The PDK used here is ASAP7 with modified .lib files: the timing, capacitance and power values were changed, while the .lef, .gds and wire RC files are unchanged. All results below are for the modified .lib, and differ from what the original PDK gives.

`src/rtl/instr_fetch_pipe.sv`:
```
// Instruction-fetch stage: synchronous imem requests, 2-entry output buffer
// toward decode with valid/ready back-pressure, and a flushing redirect port.
module instr_fetch_pipe #(
    parameter int unsigned             ADDR_W   = 8,
    parameter int unsigned             INSTR_W  = 32,
    parameter int unsigned             PC_STEP  = 1,
    parameter logic [ADDR_W-1:0]       RESET_PC = '0
) (
    input  logic               clock,
    input  logic               rst,
    input  logic               redirect_en,
    input  logic [ADDR_W-1:0]  redirect_pc,
    output logic               imem_en,
    output logic [ADDR_W-1:0]  imem_addr,
    input  logic [INSTR_W-1:0] imem_rdata,
    output logic               id_valid,
    input  logic               id_ready,
    output logic [INSTR_W-1:0] id_instr,
    output logic [ADDR_W-1:0]  id_pc,
    output logic [ADDR_W-1:0]  id_npc
);

    localparam logic [ADDR_W-1:0] STEP = ADDR_W'(PC_STEP);

    logic [ADDR_W-1:0]  pc_q, pc_d;
    logic               inflight_q, inflight_d;
    logic [ADDR_W-1:0]  inflight_pc_q;
    logic [1:0]         count_q, count_d;
    logic [INSTR_W-1:0] buf_instr_q [2];
    logic [INSTR_W-1:0] buf_instr_d [2];
    logic [ADDR_W-1:0]  buf_pc_q [2];
    logic [ADDR_W-1:0]  buf_pc_d [2];

    logic               xfer;
    logic               issue;
    logic [2:0]         occ;
    logic [1:0]         base;

    assign id_valid  = (count_q != 2'd0);
    assign xfer      = id_valid && id_ready;
    // Occupancy after this cycle's pop, including the response still in flight.
    assign occ       = {1'b0, count_q} + {2'b00, inflight_q} - {2'b00, xfer};
    assign issue     = rst && !redirect_en && (occ < 3'd2);
    assign base      = count_q - {1'b0, xfer};

    assign imem_en   = issue;
    assign imem_addr = pc_q;

    assign id_instr  = id_valid ? buf_instr_q[0]        : '0;
    assign id_pc     = id_valid ? buf_pc_q[0]           : '0;
    assign id_npc    = id_valid ? (buf_pc_q[0] + STEP)  : '0;

    always_comb begin
        pc_d        = pc_q;
        inflight_d  = issue;
        count_d     = count_q;
        buf_instr_d = buf_instr_q;
        buf_pc_d    = buf_pc_q;

        if (issue) begin
            pc_d = pc_q + STEP;
        end

        if (redirect_en) begin
            pc_d       = redirect_pc;
            count_d    = 2'd0;
            inflight_d = 1'b0;
        end else begin
            if (xfer) begin
                buf_instr_d[0] = buf_instr_q[1];
                buf_pc_d[0]    = buf_pc_q[1];
            end
            if (inflight_q) begin
                buf_instr_d[base[0]] = imem_rdata;
                buf_pc_d[base[0]]    = inflight_pc_q;
            end
            count_d = base + {1'b0, inflight_q};
        end
    end

    always_ff @(posedge clock or negedge rst) begin
        if (!rst) begin
            pc_q          <= RESET_PC;
            inflight_q    <= 1'b0;
            inflight_pc_q <= '0;
            count_q       <= 2'd0;
            for (int unsigned i = 0; i < 2; i++) begin
                buf_instr_q[i] <= '0;
                buf_pc_q[i]    <= '0;
            end
        end else begin
            pc_q       <= pc_d;
            inflight_q <= inflight_d;
            count_q    <= count_d;
            if (issue) begin
                inflight_pc_q <= pc_q;
            end
            for (int unsigned i = 0; i < 2; i++) begin
                buf_instr_q[i] <= buf_instr_d[i];
                buf_pc_q[i]    <= buf_pc_d[i];
            end
        end
    end

endmodule

```
`config.mk`:
```
export PLATFORM = asap7
export DESIGN_NAME = instr_fetch_pipe
export DESIGN_NICKNAME = d
export VERILOG_FILES = /design/src/rtl/instr_fetch_pipe.sv
export SDC_FILE = /design/constraint.sdc
export NUM_CORES = 1
export LEC_CHECK = 0
export BC_NLDM_LIB_FILES = /design/modified/asap7sc7p5t_AO_RVT_FF_nldm_211120.lib /design/modified/asap7sc7p5t_INVBUF_RVT_FF_nldm_220122.lib /design/modified/asap7sc7p5t_OA_RVT_FF_nldm_211120.lib /design/modified/asap7sc7p5t_SIMPLE_RVT_FF_nldm_211120.lib /design/modified/asap7sc7p5t_SEQ_RVT_FF_nldm_220123.lib
export BUFFER_PORTS_ARGS = -buffer_cell BUFx2_ASAP7_75t_R
export CORE_ASPECT_RATIO = 0.9
export CORE_MARGIN = 1
export CORE_UTILIZATION = 61
export CORNER = BC
export DETAILED_ROUTE_END_ITERATION = 8
export PLACE_DENSITY = 0.87
export SLEW_MARGIN = 20
export SYNTH_ARGS = -nofsm -noshare
export SYNTH_HDL_FRONTEND = slang
export SYNTH_SLANG_ARGS = --single-unit
```
`constraint.sdc`:
```
# times in ps, capacitances in fF
create_clock -name clock -period 440 [get_ports clock]
set_clock_uncertainty 10 [all_clocks]
set_input_delay 22 -clock clock [delete_from_list [all_inputs] [get_ports clock]]
set_output_delay 22 -clock clock [all_outputs]
set_load 0.5 [all_outputs]
```
`asap7_excerpts/config.mk`:
```
# Excerpt of asap7/config.mk
# The design's config.mk overrides what is set with ?=.
export DONT_USE_CELLS          = *x1p*_ASAP7* *xp*_ASAP7*
export DONT_USE_CELLS          += SDF* ICG*
export PLACE_DENSITY ?= 0.60
export MIN_ROUTING_LAYER       ?= M2
export MIN_CLK_ROUTING_LAYER   ?= M4
export MAX_ROUTING_LAYER       ?= M7
```
`asap7_excerpts/tech.lef`:
```
# Excerpt of asap7/lef/asap7_tech_1x_201209.lef
LAYER M1
  TYPE ROUTING ;
  DIRECTION VERTICAL ;
  PITCH 0.036 ;
  WIDTH 0.018 ;
END M1
LAYER M2
  TYPE ROUTING ;
  DIRECTION HORIZONTAL ;
  WIDTH 0.018 ;
  PITCH 0.045 0.036 ;
END M2
LAYER M3
  TYPE ROUTING ;
  DIRECTION VERTICAL ;
  PITCH 0.036 ;
  WIDTH 0.018 ;
END M3
LAYER M4
  TYPE ROUTING ;
  DIRECTION HORIZONTAL ;
  PITCH 0.048 ;
  WIDTH 0.024 ;
END M4
LAYER M5
  TYPE ROUTING ;
  DIRECTION VERTICAL ;
  PITCH 0.048 ;
  WIDTH 0.024 ;
END M5
LAYER M6
  TYPE ROUTING ;
  DIRECTION HORIZONTAL ;
  PITCH 0.064 ;
  WIDTH 0.032 ;
END M6
LAYER M7
  TYPE ROUTING ;
  DIRECTION VERTICAL ;
  PITCH 0.064 ;
  WIDTH 0.032 ;
  TYPE ROUTING ;
  DIRECTION VERTICAL ;
END M7
# Excerpt of asap7/lef/asap7sc7p5t_28_R_1x_220121a.lef
SITE asap7sc7p5t
  CLASS CORE ;
  SIZE 0.054 BY 0.270 ;
END asap7sc7p5t
```
`asap7_excerpts/setRC.tcl`:
```
# Excerpt of asap7/setRC.tcl
# kohm/um and fF/um, for estimates until the routed wires are extracted.
set_layer_rc -layer M2 -resistance 4.62311E-02 -capacitance 1.84542E-01
set_layer_rc -layer M3 -resistance 3.63251E-02 -capacitance 1.53955E-01
set_layer_rc -layer M4 -resistance 2.03083E-02 -capacitance 1.89434E-01
set_layer_rc -layer M5 -resistance 1.93005E-02 -capacitance 1.71593E-01
set_layer_rc -layer M6 -resistance 1.18619E-02 -capacitance 1.76146E-01
set_layer_rc -layer M7 -resistance 1.25311E-02 -capacitance 1.47030E-01
set_wire_rc -signal -resistance 3.23151E-02 -capacitance 1.73323E-01
set_wire_rc -clock -resistance 5.13971E-02 -capacitance 1.44549E-01
```
`asap7_excerpts/modified/cells.lib`:
```
/* Modified .lib (not the original ASAP7 values) */
/* An excerpt, not the whole library; the values are the modified ones that the flow read. Cells:
   for some kinds of gate, the type with the most total area after synthesis of the first run. Some
   cells of the worst setup path after synthesis of the first run are included. Some of that path's
   arcs have their delay table, with only the index points near the path's slews and loads. Where
   several tables fit an arc's edges, the slowest sets its delay; tables that set no delay on this
   path are left out. Further tables are examples, with their first few index points only. Units and
   nominal conditions, the same in each file, are given once. Everything else is left out. */
/* /design/modified/asap7sc7p5t_AO_RVT_FF_nldm_211120.lib (modified) */
library (asap7sc7p5t_AO_RVT_FF_nldm_211120) {
  delay_model : table_lookup;
  capacitive_load_unit (1,ff);
  leakage_power_unit : "1pW";
  time_unit : "1ps";
  voltage_unit : "1V";
  nom_voltage : 0.77;
  lu_table_template (delay_template_7x7_x1) {
    variable_1 : input_net_transition;
    variable_2 : total_output_net_capacitance;
  }
  power_lut_template (power_template_7x7_x1) {
    variable_1 : input_transition_time;
    variable_2 : total_output_net_capacitance;
  }
  cell (AO21x1_ASAP7_75t_R) {
    area : 0.08748;
    pin (Y) {
      direction : output;
      function : "(A1 * A2) + (B)";
      timing () {
        related_pin : "B";
        timing_sense : positive_unate;
        timing_type : combinational;
        when : "(!A1 * A2)";
        cell_fall (delay_template_7x7_x1) {
          index_1 ("20, 40, 80, 160");
          index_2 ("1.44, 2.88");
          values ( \
            "24.0669, 28.5556", \
            "27.9721, 32.5531", \
            "33.7851, 38.5185", \
            "42.9501, 47.8899" \
          );
        }
      }
    }
    pin (A1) {
      direction : input;
      capacitance : 0.582808;
      rise_capacitance : 0.582808;
      fall_capacitance : 0.574901;
    }
    pin (A2) {
      direction : input;
      capacitance : 0.596123;
      rise_capacitance : 0.596123;
      fall_capacitance : 0.595961;
    }
    pin (B) {
      direction : input;
      capacitance : 0.596395;
      rise_capacitance : 0.589209;
      fall_capacitance : 0.596395;
    }
  }
  cell (AO22x1_ASAP7_75t_R) {
    area : 0.13122;
    pin (Y) {
      direction : output;
      function : "(A1 * A2) + (B1 * B2)";
      timing () {
        related_pin : "B1";
        timing_sense : positive_unate;
        timing_type : combinational;
        when : "(!A1 * A2 * B2)";
        cell_fall (delay_template_7x7_x1) {
          index_1 ("5, 10, 20, 40");
          index_2 ("0.72, 1.44, 2.88");
          values ( \
            "21.1253, 23.9204, 28.6288", \
            "22.7779, 25.5673, 30.2917", \
            "26.5063, 29.2685, 33.9275", \
            "32.6449, 35.4982, 40.3058" \
          );
        }
      }
    }
    pin (A1) {
      direction : input;
      capacitance : 0.390214;
      rise_capacitance : 0.390214;
      fall_capacitance : 0.389994;
    }
    pin (A2) {
      direction : input;
      capacitance : 0.424027;
      rise_capacitance : 0.418822;
      fall_capacitance : 0.424027;
    }
    pin (B1) {
      direction : input;
      capacitance : 0.413117;
      rise_capacitance : 0.413117;
      fall_capacitance : 0.408236;
    }
    pin (B2) {
      direction : input;
      capacitance : 0.438161;
      rise_capacitance : 0.438161;
      fall_capacitance : 0.437619;
    }
  }
  cell (AOI221x1_ASAP7_75t_R) {
    area : 0.20412;
    leakage_power () {
      value : 31.825;
    }
    pin (Y) {
      direction : output;
      function : "(!A1 * !B1 * !C) + (!A1 * !B2 * !C) + (!A2 * !B1 * !C) + (!A2 * !B2 * !C)";
      internal_power () {
        related_pin : "C";
        when : "(!A1 * !A2 * !B1 * !B2)";
        rise_power (power_template_7x7_x1) {
          index_1 ("5, 10, 20");
          index_2 ("0.72, 1.44, 2.88");
          values ( \
            "0.388907, 0.393646, 0.397746", \
            "0.379405, 0.384305, 0.386593", \
            "0.378232, 0.381847, 0.386043" \
          );
        }
      }
    }
    pin (A1) {
      direction : input;
      capacitance : 0.917123;
      rise_capacitance : 0.901086;
      fall_capacitance : 0.917123;
    }
    pin (A2) {
      direction : input;
      capacitance : 0.873926;
      rise_capacitance : 0.864545;
      fall_capacitance : 0.873926;
    }
    pin (B1) {
      direction : input;
      capacitance : 0.919375;
      rise_capacitance : 0.904721;
      fall_capacitance : 0.919375;
    }
    pin (B2) {
      direction : input;
      capacitance : 0.880966;
      rise_capacitance : 0.872271;
      fall_capacitance : 0.880966;
    }
    pin (C) {
      direction : input;
      capacitance : 0.896141;
      rise_capacitance : 0.896141;
      fall_capacitance : 0.895036;
    }
  }
}
/* /design/modified/asap7sc7p5t_INVBUF_RVT_FF_nldm_220122.lib (modified) */
library (asap7sc7p5t_INVBUF_RVT_FF_nldm_211120) {
  lu_table_template (delay_template_7x7_x1) {
    variable_1 : input_net_transition;
    variable_2 : total_output_net_capacitance;
  }
  cell (BUFx2_ASAP7_75t_R) {
    area : 0.0729;
    leakage_power () {
      value : 74.8016;
    }
    pin (Y) {
      direction : output;
      function : "A";
      timing () {
        related_pin : "A";
        timing_sense : positive_unate;
        timing_type : combinational;
        cell_rise (delay_template_7x7_x1) {
          index_1 ("5, 10");
          index_2 ("1.44, 2.88");
          values ( \
            "15.2713, 18.0235", \
            "17.1062, 19.8515" \
          );
        }
      }
    }
    pin (A) {
      direction : input;
      capacitance : 0.467404;
      rise_capacitance : 0.467404;
      fall_capacitance : 0.467132;
    }
  }
  cell (BUFx3_ASAP7_75t_R) {
    area : 0.08748;
    pin (Y) {
      direction : output;
      function : "A";
      timing () {
        related_pin : "A";
        timing_sense : positive_unate;
        timing_type : combinational;
        cell_rise (delay_template_7x7_x1) {
          index_1 ("10, 20, 40");
          index_2 ("5.76, 11.52");
          values ( \
            "21.0206, 27.3361", \
            "24.2693, 30.5336", \
            "28.632, 35.0061" \
          );
        }
      }
    }
    pin (A) {
      direction : input;
      capacitance : 0.561746;
      rise_capacitance : 0.561626;
      fall_capacitance : 0.561746;
    }
  }
  cell (INVx1_ASAP7_75t_R) {
    area : 0.04374;
    leakage_power () {
      value : 18.9174;
    }
    pin (Y) {
      direction : output;
      function : "!A";
      timing () {
        related_pin : "A";
        timing_sense : negative_unate;
        timing_type : combinational;
        cell_rise (delay_template_7x7_x1) {
          index_1 ("5, 10");
          index_2 ("0.72, 1.44, 2.88");
          values ( \
            "5.45694, 7.53187, 11.5949", \
            "7.00985, 9.29875, 13.3435" \
          );
        }
      }
    }
    pin (A) {
      direction : input;
      capacitance : 0.512787;
      rise_capacitance : 0.512759;
      fall_capacitance : 0.512787;
    }
  }
}
/* /design/modified/asap7sc7p5t_OA_RVT_FF_nldm_211120.lib (modified) */
library (asap7sc7p5t_OA_RVT_FF_nldm_211120) {
  lu_table_template (delay_template_7x7_x1) {
    variable_1 : input_net_transition;
    variable_2 : total_output_net_capacitance;
  }
  cell (OA211x2_ASAP7_75t_R) {
    area : 0.11664;
    pin (Y) {
      direction : output;
      function : "(A1 * B * C) + (A2 * B * C)";
      timing () {
        related_pin : "A1";
        timing_sense : positive_unate;
        timing_type : combinational;
        cell_rise (delay_template_7x7_x1) {
          index_1 ("20, 40");
          index_2 ("1.44, 2.88");
          values ( \
            "25.6282, 28.7418", \
            "30.5215, 33.6784" \
          );
        }
      }
    }
    pin (A1) {
      direction : input;
      capacitance : 0.470814;
      rise_capacitance : 0.466876;
      fall_capacitance : 0.470814;
    }
    pin (A2) {
      direction : input;
      capacitance : 0.496265;
      rise_capacitance : 0.495958;
      fall_capacitance : 0.496265;
    }
    pin (B) {
      direction : input;
      capacitance : 0.380205;
      rise_capacitance : 0.380205;
      fall_capacitance : 0.374353;
    }
    pin (C) {
      direction : input;
      capacitance : 0.389117;
      rise_capacitance : 0.389117;
      fall_capacitance : 0.382054;
    }
  }
  cell (OA21x2_ASAP7_75t_R) {
    area : 0.10206;
    leakage_power () {
      value : 56.8286;
    }
    pin (Y) {
      direction : output;
      function : "(A1 * B) + (A2 * B)";
    }
    pin (A1) {
      direction : input;
      capacitance : 0.537971;
      rise_capacitance : 0.530804;
      fall_capacitance : 0.537971;
    }
    pin (A2) {
      direction : input;
      capacitance : 0.564186;
      rise_capacitance : 0.564186;
      fall_capacitance : 0.564126;
    }
    pin (B) {
      direction : input;
      capacitance : 0.553599;
      rise_capacitance : 0.553599;
      fall_capacitance : 0.547449;
    }
  }
}
/* /design/modified/asap7sc7p5t_SIMPLE_RVT_FF_nldm_211120.lib (modified) */
library (asap7sc7p5t_SIMPLE_RVT_FF_nldm_250407) {
  lu_table_template (delay_template_7x7) {
    variable_1 : input_net_transition;
    variable_2 : total_output_net_capacitance;
  }
  power_lut_template (power_template_7x7) {
    variable_1 : input_transition_time;
    variable_2 : total_output_net_capacitance;
  }
  cell (AND2x2_ASAP7_75t_R) {
    area : 0.08748;
    cell_leakage_power : 50.2642;
    leakage_power () {
      value : 50.2642;
    }
    pin (Y) {
      direction : output;
      function : "(A * B)";
      timing () {
        related_pin : "A";
        timing_sense : positive_unate;
        timing_type : combinational;
        cell_rise (delay_template_7x7) {
          index_1 ("5, 10, 20");
          index_2 ("1.44, 2.88, 5.76");
          values ( \
            "21.8431, 25.5833, 32.0351", \
            "23.3011, 27.0377, 33.481", \
            "25.9031, 29.6595, 36.1219" \
          );
        }
      }
    }
    pin (A) {
      direction : input;
      capacitance : 0.458077;
      rise_capacitance : 0.458077;
      fall_capacitance : 0.448931;
    }
    pin (B) {
      direction : input;
      capacitance : 0.467379;
      rise_capacitance : 0.466673;
      fall_capacitance : 0.467379;
    }
  }
  cell (NAND2x1_ASAP7_75t_R) {
    area : 0.08748;
    cell_leakage_power : 63.5298;
    leakage_power () {
      value : 63.5298;
    }
    pin (Y) {
      direction : output;
      function : "(!A) + (!B)";
      timing () {
        related_pin : "B";
        timing_sense : negative_unate;
        timing_type : combinational;
        cell_rise (delay_template_7x7) {
          index_1 ("10, 20, 40");
          index_2 ("0.72, 1.44");
          values ( \
            "11.3156, 14.3788", \
            "14.567, 18.618", \
            "19.3281, 24.6355" \
          );
        }
      }
    }
    pin (A) {
      direction : input;
      capacitance : 0.787655;
      rise_capacitance : 0.787655;
      fall_capacitance : 0.763076;
    }
    pin (B) {
      direction : input;
      capacitance : 0.788801;
      rise_capacitance : 0.787626;
      fall_capacitance : 0.788801;
    }
  }
  cell (NOR2x1_ASAP7_75t_R) {
    area : 0.08748;
    cell_leakage_power : 31.1936;
    leakage_power () {
      value : 31.1936;
    }
    pin (Y) {
      direction : output;
      function : "(!A * !B)";
      timing () {
        related_pin : "A";
        timing_sense : negative_unate;
        timing_type : combinational;
        cell_rise (delay_template_7x7) {
          index_1 ("5, 10");
          index_2 ("0.72, 1.44, 2.88");
          values ( \
            "7.89409, 10.0919, 14.3906", \
            "9.31204, 11.58, 15.9002" \
          );
        }
      }
      internal_power () {
        related_pin : "B";
        rise_power (power_template_7x7) {
          index_1 ("5, 10, 20");
          index_2 ("0.72, 1.44, 2.88");
          values ( \
            "0.617744, 0.63202, 0.643502", \
            "0.601871, 0.61371, 0.629312", \
            "0.599066, 0.605073, 0.615024" \
          );
        }
      }
    }
    pin (A) {
      direction : input;
      capacitance : 0.882446;
      rise_capacitance : 0.852728;
      fall_capacitance : 0.882446;
    }
    pin (B) {
      direction : input;
      capacitance : 0.894394;
      rise_capacitance : 0.894394;
      fall_capacitance : 0.892806;
    }
  }
  cell (OR3x1_ASAP7_75t_R) {
    area : 0.08748;
    cell_leakage_power : 61.8857;
    leakage_power () {
      value : 61.8857;
    }
    pin (Y) {
      direction : output;
      function : "(A) + (B) + (C)";
      timing () {
        related_pin : "A";
        timing_sense : positive_unate;
        timing_type : combinational;
        cell_rise (delay_template_7x7) {
          index_1 ("5, 10");
          index_2 ("0.72, 1.44, 2.88");
          values ( \
            "11.6831, 14.1173, 18.68", \
            "13.3289, 15.7662, 20.3376" \
          );
        }
      }
    }
    pin (A) {
      direction : input;
      capacitance : 0.627547;
      rise_capacitance : 0.627547;
      fall_capacitance : 0.626368;
    }
    pin (B) {
      direction : input;
      capacitance : 0.58866;
      rise_capacitance : 0.577402;
      fall_capacitance : 0.58866;
    }
    pin (C) {
      direction : input;
      capacitance : 0.620417;
      rise_capacitance : 0.607836;
      fall_capacitance : 0.620417;
    }
  }
  cell (TIEHIx1_ASAP7_75t_R) {
    area : 0.04374;
    cell_leakage_power : 0.717822;
    leakage_power () {
      value : 0.717822;
    }
    pin (H) {
      direction : output;
      function : "1";
    }
  }
  cell (XOR2x2_ASAP7_75t_R) {
    area : 0.16038;
    cell_leakage_power : 85.1688;
    leakage_power () {
      value : 85.1688;
    }
    pin (Y) {
      direction : output;
      function : "(A * !B) + (!A * B)";
      timing () {
        related_pin : "A";
        timing_sense : non_unate;
        timing_type : combinational;
        cell_rise (delay_template_7x7) {
          index_1 ("5, 10");
          index_2 ("1.44, 2.88");
          values ( \
            "23.9403, 26.6197", \
            "25.461, 28.1447" \
          );
        }
      }
    }
    pin (A) {
      direction : input;
      capacitance : 0.726953;
      rise_capacitance : 0.670665;
      fall_capacitance : 0.726953;
    }
    pin (B) {
      direction : input;
      capacitance : 0.78967;
      rise_capacitance : 0.78967;
      fall_capacitance : 0.784896;
    }
  }
}
/* /design/modified/asap7sc7p5t_SEQ_RVT_FF_nldm_220123.lib (modified) */
library (asap7sc7p5t_SEQ_RVT_FF_nldm_220123) {
  lu_table_template (delay_template_7x7) {
    variable_1 : input_net_transition;
    variable_2 : total_output_net_capacitance;
  }
  power_lut_template (passive_power_template_7x1) {
    variable_1 : input_transition_time;
  }
  cell (DFFASRHQNx1_ASAP7_75t_R) {
    area : 0.37908;
    leakage_power () {
      value : 160.164;
    }
    pin (QN) {
      direction : output;
      function : "IQN";
      timing () {
        related_pin : "CLK";
        timing_sense : non_unate;
        timing_type : rising_edge;
        cell_fall (delay_template_7x7) {
          index_1 ("5, 10");
          index_2 ("1.44, 2.88, 5.76");
          values ( \
            "63.0875, 72.9403, 87.9682", \
            "65.4855, 75.3394, 90.3628" \
          );
        }
      }
    }
    pin (CLK) {
      direction : input;
      capacitance : 0.407553;
      rise_capacitance : 0.407553;
      fall_capacitance : 0.407396;
      internal_power () {
        when : "(!D * !RESETN * !SETN * !QN)";
        rise_power (passive_power_template_7x1) {
          index_1 ("5, 10, 20");
          values ( \
            "0.36795, 0.362626, 0.357469" \
          );
        }
      }
    }
    pin (D) {
      direction : input;
      capacitance : 0.504977;
      rise_capacitance : 0.504977;
      fall_capacitance : 0.502614;
    }
    pin (RESETN) {
      direction : input;
      capacitance : 0.650356;
      rise_capacitance : 0.650356;
      fall_capacitance : 0.648245;
    }
    pin (SETN) {
      direction : input;
      capacitance : 0.943213;
      rise_capacitance : 0.941309;
      fall_capacitance : 0.943213;
    }
    ff (IQN,IQNN) {
      clear : "!SETN";
      clocked_on : "CLK";
      next_state : "!D";
      preset : "!RESETN";
    }
  }
}
```
Results with the modified .lib:
# Cells and area after synthesis of the first run, for the excerpt's cell types
# synth_cell_usage
lib_cell,count,total_area_um2
DFFASRHQNx1,99,37.529
AOI221x1,40,8.165
NOR2x1,77,6.736
OA21x2,42,4.287
OR3x1,40,3.499
BUFx2,32,2.333
INVx1,47,2.056
AND2x2,18,1.575
XOR2x2,3,0.481
NAND2x1,5,0.437
OA211x2,3,0.350
AO22x1,2,0.262
AO21x1,2,0.175
BUFx3,1,0.087
TIEHIx1,1,0.044
other types (22),74,9.215
all cells,486,77.230

# Slew, load and delay along the worst setup path after synthesis of the first run
# No wires, ideal clock.
# synth_launch
kind,reg2reg
launch_clock_arrival_ps,0.0
# synth_path_arcs
lib_cell,pins,edges,input_slew_ps,load_cap_fF,cell_delay_ps,t_out_ps
DFFASRHQNx1,CLK to QN,rise to fall,0.0,4.08,76.8,76.8
AO21x1,B to Y,fall to fall,50.7,1.45,29.5,106.4
AO22x1,B1 to Y,fall to fall,13.5,1.67,27.6,134.0
NAND2x1,B to Y,fall to rise,16.0,1.07,15.1,149.0
BUFx3,A to Y,rise to rise,18.0,9.19,27.3,176.4
OA211x2,A1 to Y,rise to rise,25.6,0.47,24.9,201.3
BUFx2,A to Y,rise to rise,8.2,0.50,14.6,215.9
# synth_path_end
arrival_ps,215.9
required_time_ps,407.2
slack_ps,191.3

Results with the modified .lib:
==> results.toml, run 1 <==
[drt]
post_drt_wl_per_cell_um = 1.92
drc = 0
dr_wl_m3_um = 881
via_per_inst = 6.81
ant_nets = 0
dr.pass1.iters = 4
drt_iter0_markers = 208
vias = 5888
route.m4.wl_um = 186
drt-m2-wl_um = 540
totalWireLength_um = 1660

[power]
internal-power_mw = 0.822
p_sw_share_pct = 24.0
max-vdd-ir-drop_mv = 3.56
power_frac_comb_pct = 25.8
power.share.sequential_pct = 48.3
clockPowerShare_pct = 25.8
power.density_nw_per_um2 = 11000
leakage_nw = 33.2
p_sw_mw = 0.260

[yosys]
syn_area_um2 = 77.2
synth_top_flop_cell = "DFFASRHQNx1"
synth.top_cell.area_share_pct = 48.6
synthTopCellsByCount = "99 x DFFASRHQNx1, 77 x NOR2x1, 47 x INVx1, 42 x OA21x2"
ys_seq_area_share_pct = 48.6
synth.distinct_cells = 37
synth_area_per_cell_um2 = 0.159
async_flop_share_pct = 100
synth.most_common_cell = "DFFASRHQNx1"
synth_cells = 486
ys_ff_latch = 99
ys_top_cells_by_area = "DFFASRHQNx1 49%, AOI221x1 11%, NOR2x1 8.7%, OA21x2 5.6%, OR3x1 4.5%"
synth_warnings = 1
synth_largest_area_cell = "DFFASRHQNx1"

[place]
dp_hpwl_um = 1050
io_buffer_count = 101
gp_congestion = 0.524

[timing]
hold_violations = 0
finalCriticalPeriod_ps = 384
setup-violations-final = 0
drv_slew = 0
post-route-period-util_pct = 87.2
max_clock_freq_ghz = 2.61
max_slew_margin_pct = 30.9
grt_setup_unrepaired = "false"
tightest_slew_ps = 221
tns_ps = 0

[clock_network]
insertion_delay_ps = 56
clk_pin_slew_ps = 21
clk_path_buf_depth = 2
cts_tree = "built"
cts_buffers = 9
cts-root-buf = "BUFx4"
clock-sinks = 99
cts_max_level = 3

[die]
core_um2 = 125
die_h_um = 12.7
initial_core_util_pct = 62.0
die_area_um2 = 176
rows = 39
num_io_pins = 102
die_x_um = 13.9

[cells_and_area]
drive_above_1_share_pct = 41.5
utilization_pct = 79.4
antenna_cells = 0
multi_input_area_um2 = 33.4
n_fill_cell = 544
area_growth_pct = 28.0
regArea_um2 = 37.5
layout.nets = 825

[setup_path]
critPathKind = "flop to output pin"
crit_path_end_kind = "output pin"
critPathLaunchType = "flop"
worst_ep_required_time_ps = 408
arrival_ps = 352
critical_path_peak_fanout = 12

[min_path]
hold_class = "primary input to flop"

[grt]
overflow = 0
grt_usage_pct = 11.7
grt_pass1_wl_um = 2700
grt_max_degree = 102
grt_pass1_vias = 5534

[run_status]
outcome = "completed"

[run]
drv_cap = 0
## flip-flops by register name (all words and copies together), names as in the netlist
register,count
imem_addr,8
inflight_pc_q,8
inflight_q,1
buf_pc_q,16
buf_instr_q,64
count_q,2
## power groups by stage
stage                     Sequential (mW)  Combinational [mW]  Clock [mW]
after floorplan                     0.514               0.209           0
after global placement              0.530               0.244           0
after detailed placement            0.532               0.249           0
after CTS                           0.522               0.276       0.281
after global routing                0.528               0.292       0.291
final                               0.523               0.280       0.279
## placed cells by master (no fill, tap or decap), types with 2 or more instances in the layout
cell type    count
AND2x2          18
TIEHIx1         99
AOI221x1        40
BUFx2          222
AND3x1          14
AO21x1           2
BUFx8            3
NOR2x1          77
OR3x1           40
DFFASRHQNx1     99
OA31x2           2
AO221x1          3
OAI21x1          5
BUFx4            9
NAND2x1          5
AO22x1           2
AOI21x1         17
OA21x2          42
OR4x1            6
BUFx12           2
XOR2x2           3
INVx1           47
OR2x2            4
BUFx3            6
OA211x2          3
AND5x1           2
## cell type report
cell class	instances	area share, %
Clock inverter	1	0.0738
Tie cell	99	4.38
Sequential cell	99	38.0
Inverter	48	2.14
Tap cell	78	2.30
Timing Repair Buffer	229	17.1
Clock buffer	15	2.26
Multi-Input combinational cell	295	33.8
## metrics by stage
step	worst slack, ps	hold slack [ps]	instance area (um2)	std cells	power [mW]
floorplan	191	-14.4	81.5	584	0.723
global placement	118	26.5	87.7	727	0.774
detailed placement	111	27.0	87.7	727	0.781
CTS	55.3	0.340	98.7	862	1.08
global route	40.5	2.41	98.8	864	1.11
finish	56.5	5.07	98.8	864	1.08
## worst paths after layout
path,from,end,slack [ps],depth (start not counted)
max in group asynchronous,rst,buf_instr_q[63],351,5
worst max-delay path,count_q[0],imem_en,56,5
worst max register to register,count_q[0],buf_instr_q[46],99,5
worst min-delay path,redirect_pc[2],imem_addr[2],5,4
worst min register to register,buf_instr_q[11],buf_instr_q[43],52,1
min in group asynchronous,rst,buf_instr_q[19],7,5
## critical path: stages, from the launching register on
cell and delay (ps):
DFFASRHQNx1 92, AO21x1 35, AO22x1 45, NAND2x1 74
INVx1 25, BUFx2 25
## cell families (layout without fill, tap and decap cells)
kind of cell              Yosys count  in the layout  synth area share, %
and+or+nand+nor                   170            170                 19.7
AOI/OAI and AO/OA                 121            121                 22.8
DFF                                99             99                 48.6
buffers and inverters              91            293                 8.10
xor gates and xnor gates            4              4                0.831
other                               1             99               0.0566
## per-layer routing
metal  part of all wire (%)  vias to the layer above  global-route usage (%)
M1                        -                     2156                       -
M6                        0                        0                       0
M3                       53                      446                    25.0
M4                       11                       65                    2.95
M5                      2.8                        0                    3.44
M2                       33                     3221                    26.1
M7                        0                        -                       0
## repair_timing
item,CTS,global route
hold buffers,119,2
hold endpoints to repair,171,22
setup buffers,0,0
resized for setup,0,0
(Power assumes the default switching activity.)
==> run 2: changes to the inputs <==
Settings changed: GPL_TIMING_DRIVEN set to 0.
Results with the modified .lib:
==> run 2 against run 1 <==
Hold slack got worse by 4.5 ps. Via count up 1.9%. Flip-flop and latch count is the same. Routed wire length increased by 2.4%. Die area unchanged. Total power decreased by 2.4%. Sequential share of layout area fell by 1.0 points. Non-clock buffer count is 31 higher. Utilization grew 2.2 points. Clock power shrank 13%. Cell count is 3.6% higher. Critical endpoint is now id_npc[7]. Largest power group unchanged.
==> results.toml, run 2 (synthesis gave the netlist of run 1 again) <==
[drt]
drc = 0
ant_nets = 0
vias = 6000
totalWireLength_um = 1690
drt_iter0_markers = 128
post_drt_wl_per_cell_um = 1.89
dr.pass1.iters = 4
via_per_inst = 6.70

[setup_path]
crit_path_end_kind = "output pin"
critical_path_peak_fanout = 5
critPathLaunchType = "flop"
arrival_ps = 300
worst_ep_required_time_ps = 408
critPathKind = "flop to output pin"

[die]
core_um2 = 125
die_h_um = 12.7
rows = 39
die_x_um = 13.9
initial_core_util_pct = 62.0
num_io_pins = 102
die_area_um2 = 176

[cells_and_area]
mostFrequentLayoutCells = "251 x BUFx2, 99 x DFFASRHQNx1, 99 x TIEHIx1, 77 x NOR2x1, 47 x INVx1"
layout.nets = 856
utilization_pct = 81.6
drive_above_1_share_pct = 43.6
layout_commonest_cell = "BUFx2"
top_register = "buf_instr_q"
final_cells = 895
area_growth_pct = 31.5
antenna_cells = 0
largest_register_ffs = 64
largestRegisters = "buf_instr_q: 64 flops, buf_pc_q: 16 flops"
design_area_um2 = 102

[clock_network]
cts_tree = "built"
cts_hold_buf = 116
post_cts_resized = 0
clk_path_buf_depth = 2
cts_buffers = 9
insertion_delay_ps = 56
postCtsSetupRepairBufs = 0
cts_max_level = 3
clk_pin_slew_ps = 21
clock-sinks = 99
cts-root-buf = "BUFx4"

[timing]
tightest_slew_ps = 171
drv_slew = 0
tns_ps = 0
finalCriticalPeriod_ps = 332
max_clock_freq_ghz = 3.02
worst_slack_ps = 108
grt_setup_unrepaired = "false"
max_slew_margin_pct = 46.6
hold_slack_ps = 0.582
hold_violations = 0
setup-violations-final = 0
post-route-period-util_pct = 75.4

[power]
max-vdd-ir-drop_mv = 3.85
leakage_nw = 36.1
power_mw = 1.06
power.density_nw_per_um2 = 10400

[grt]
grt_usage_pct = 12.1
m3_usage_pct = 25.9
grtUsagem2_pct = 27.0
grt_pass1_vias = 5799
grtUsagem4_pct = 2.95
grt_pass1_wl_um = 2800
overflow = 0
grt.busiest_layer = "M2"
grt_max_degree = 67

[run_status]
outcome = "completed"

[place]
gp_congestion = 0.542
dp_slack_ps = 131
io_buffer_count = 101
dpl-instance-area_um2 = 91.2
dpl.cell_count = 763
dp_hpwl_um = 1140

[min_path]
hold_class = "primary input to async pin"

[run]
drv_cap = 0
## run 2: worst paths after layout
kind,startpoint,to,slack (ps),cells past startpoint
setup / recovery,buf_pc_q[10],id_npc[7],108,5
hold / removal,rst,buf_instr_q[40],0.6,4
setup reg to reg,count_q[1],imem_addr[6],154,6
hold reg to reg,buf_instr_q[22],buf_instr_q[54],52,1
max in group asynchronous,rst,buf_instr_q[46],311,5
min in group clock,redirect_pc[4],imem_addr[4],3,4
## run 2: final cells by class
type | instances | area [um2]
flip-flops and latches | 99 | 37.5
plain buffers | 43 | 4.14
fillers | 560 | 22.9
tie cells | 99 | 4.33
inverters | 48 | 2.11
clock buffers | 16 | 1.95
well taps | 78 | 2.27
multi-input cells | 295 | 33.4
repair buffers | 217 | 15.8
## run 2: metal layers
| metal | routed length [um] | vias up |
|---|---|---|
| M7 | 0 | - |
| M6 | 0 | 0 |
| M5 | 53 | 0 |
| M4 | 195 | 75 |
| M3 | 886 | 486 |
| M2 | 559 | 3221 |
| M1 | - | 2218 |
## run 2: worst max-delay path: stages (launching register included)
cell,delay [ps]
DFFASRHQNx1,91
OR4x1,50
OR4x1,38
XOR2x2,27
AND2x2,21
BUFx2,16
## run 2: report_power, final
part / total (mW) / switching [mW] / internal (mW)
sequential: 0.515 / 0.0624 / 0.452
clock: 0.244 / 0.0913 / 0.152
combinational: 0.298 / 0.104 / 0.194
total: 1.06 / 0.258 / 0.798
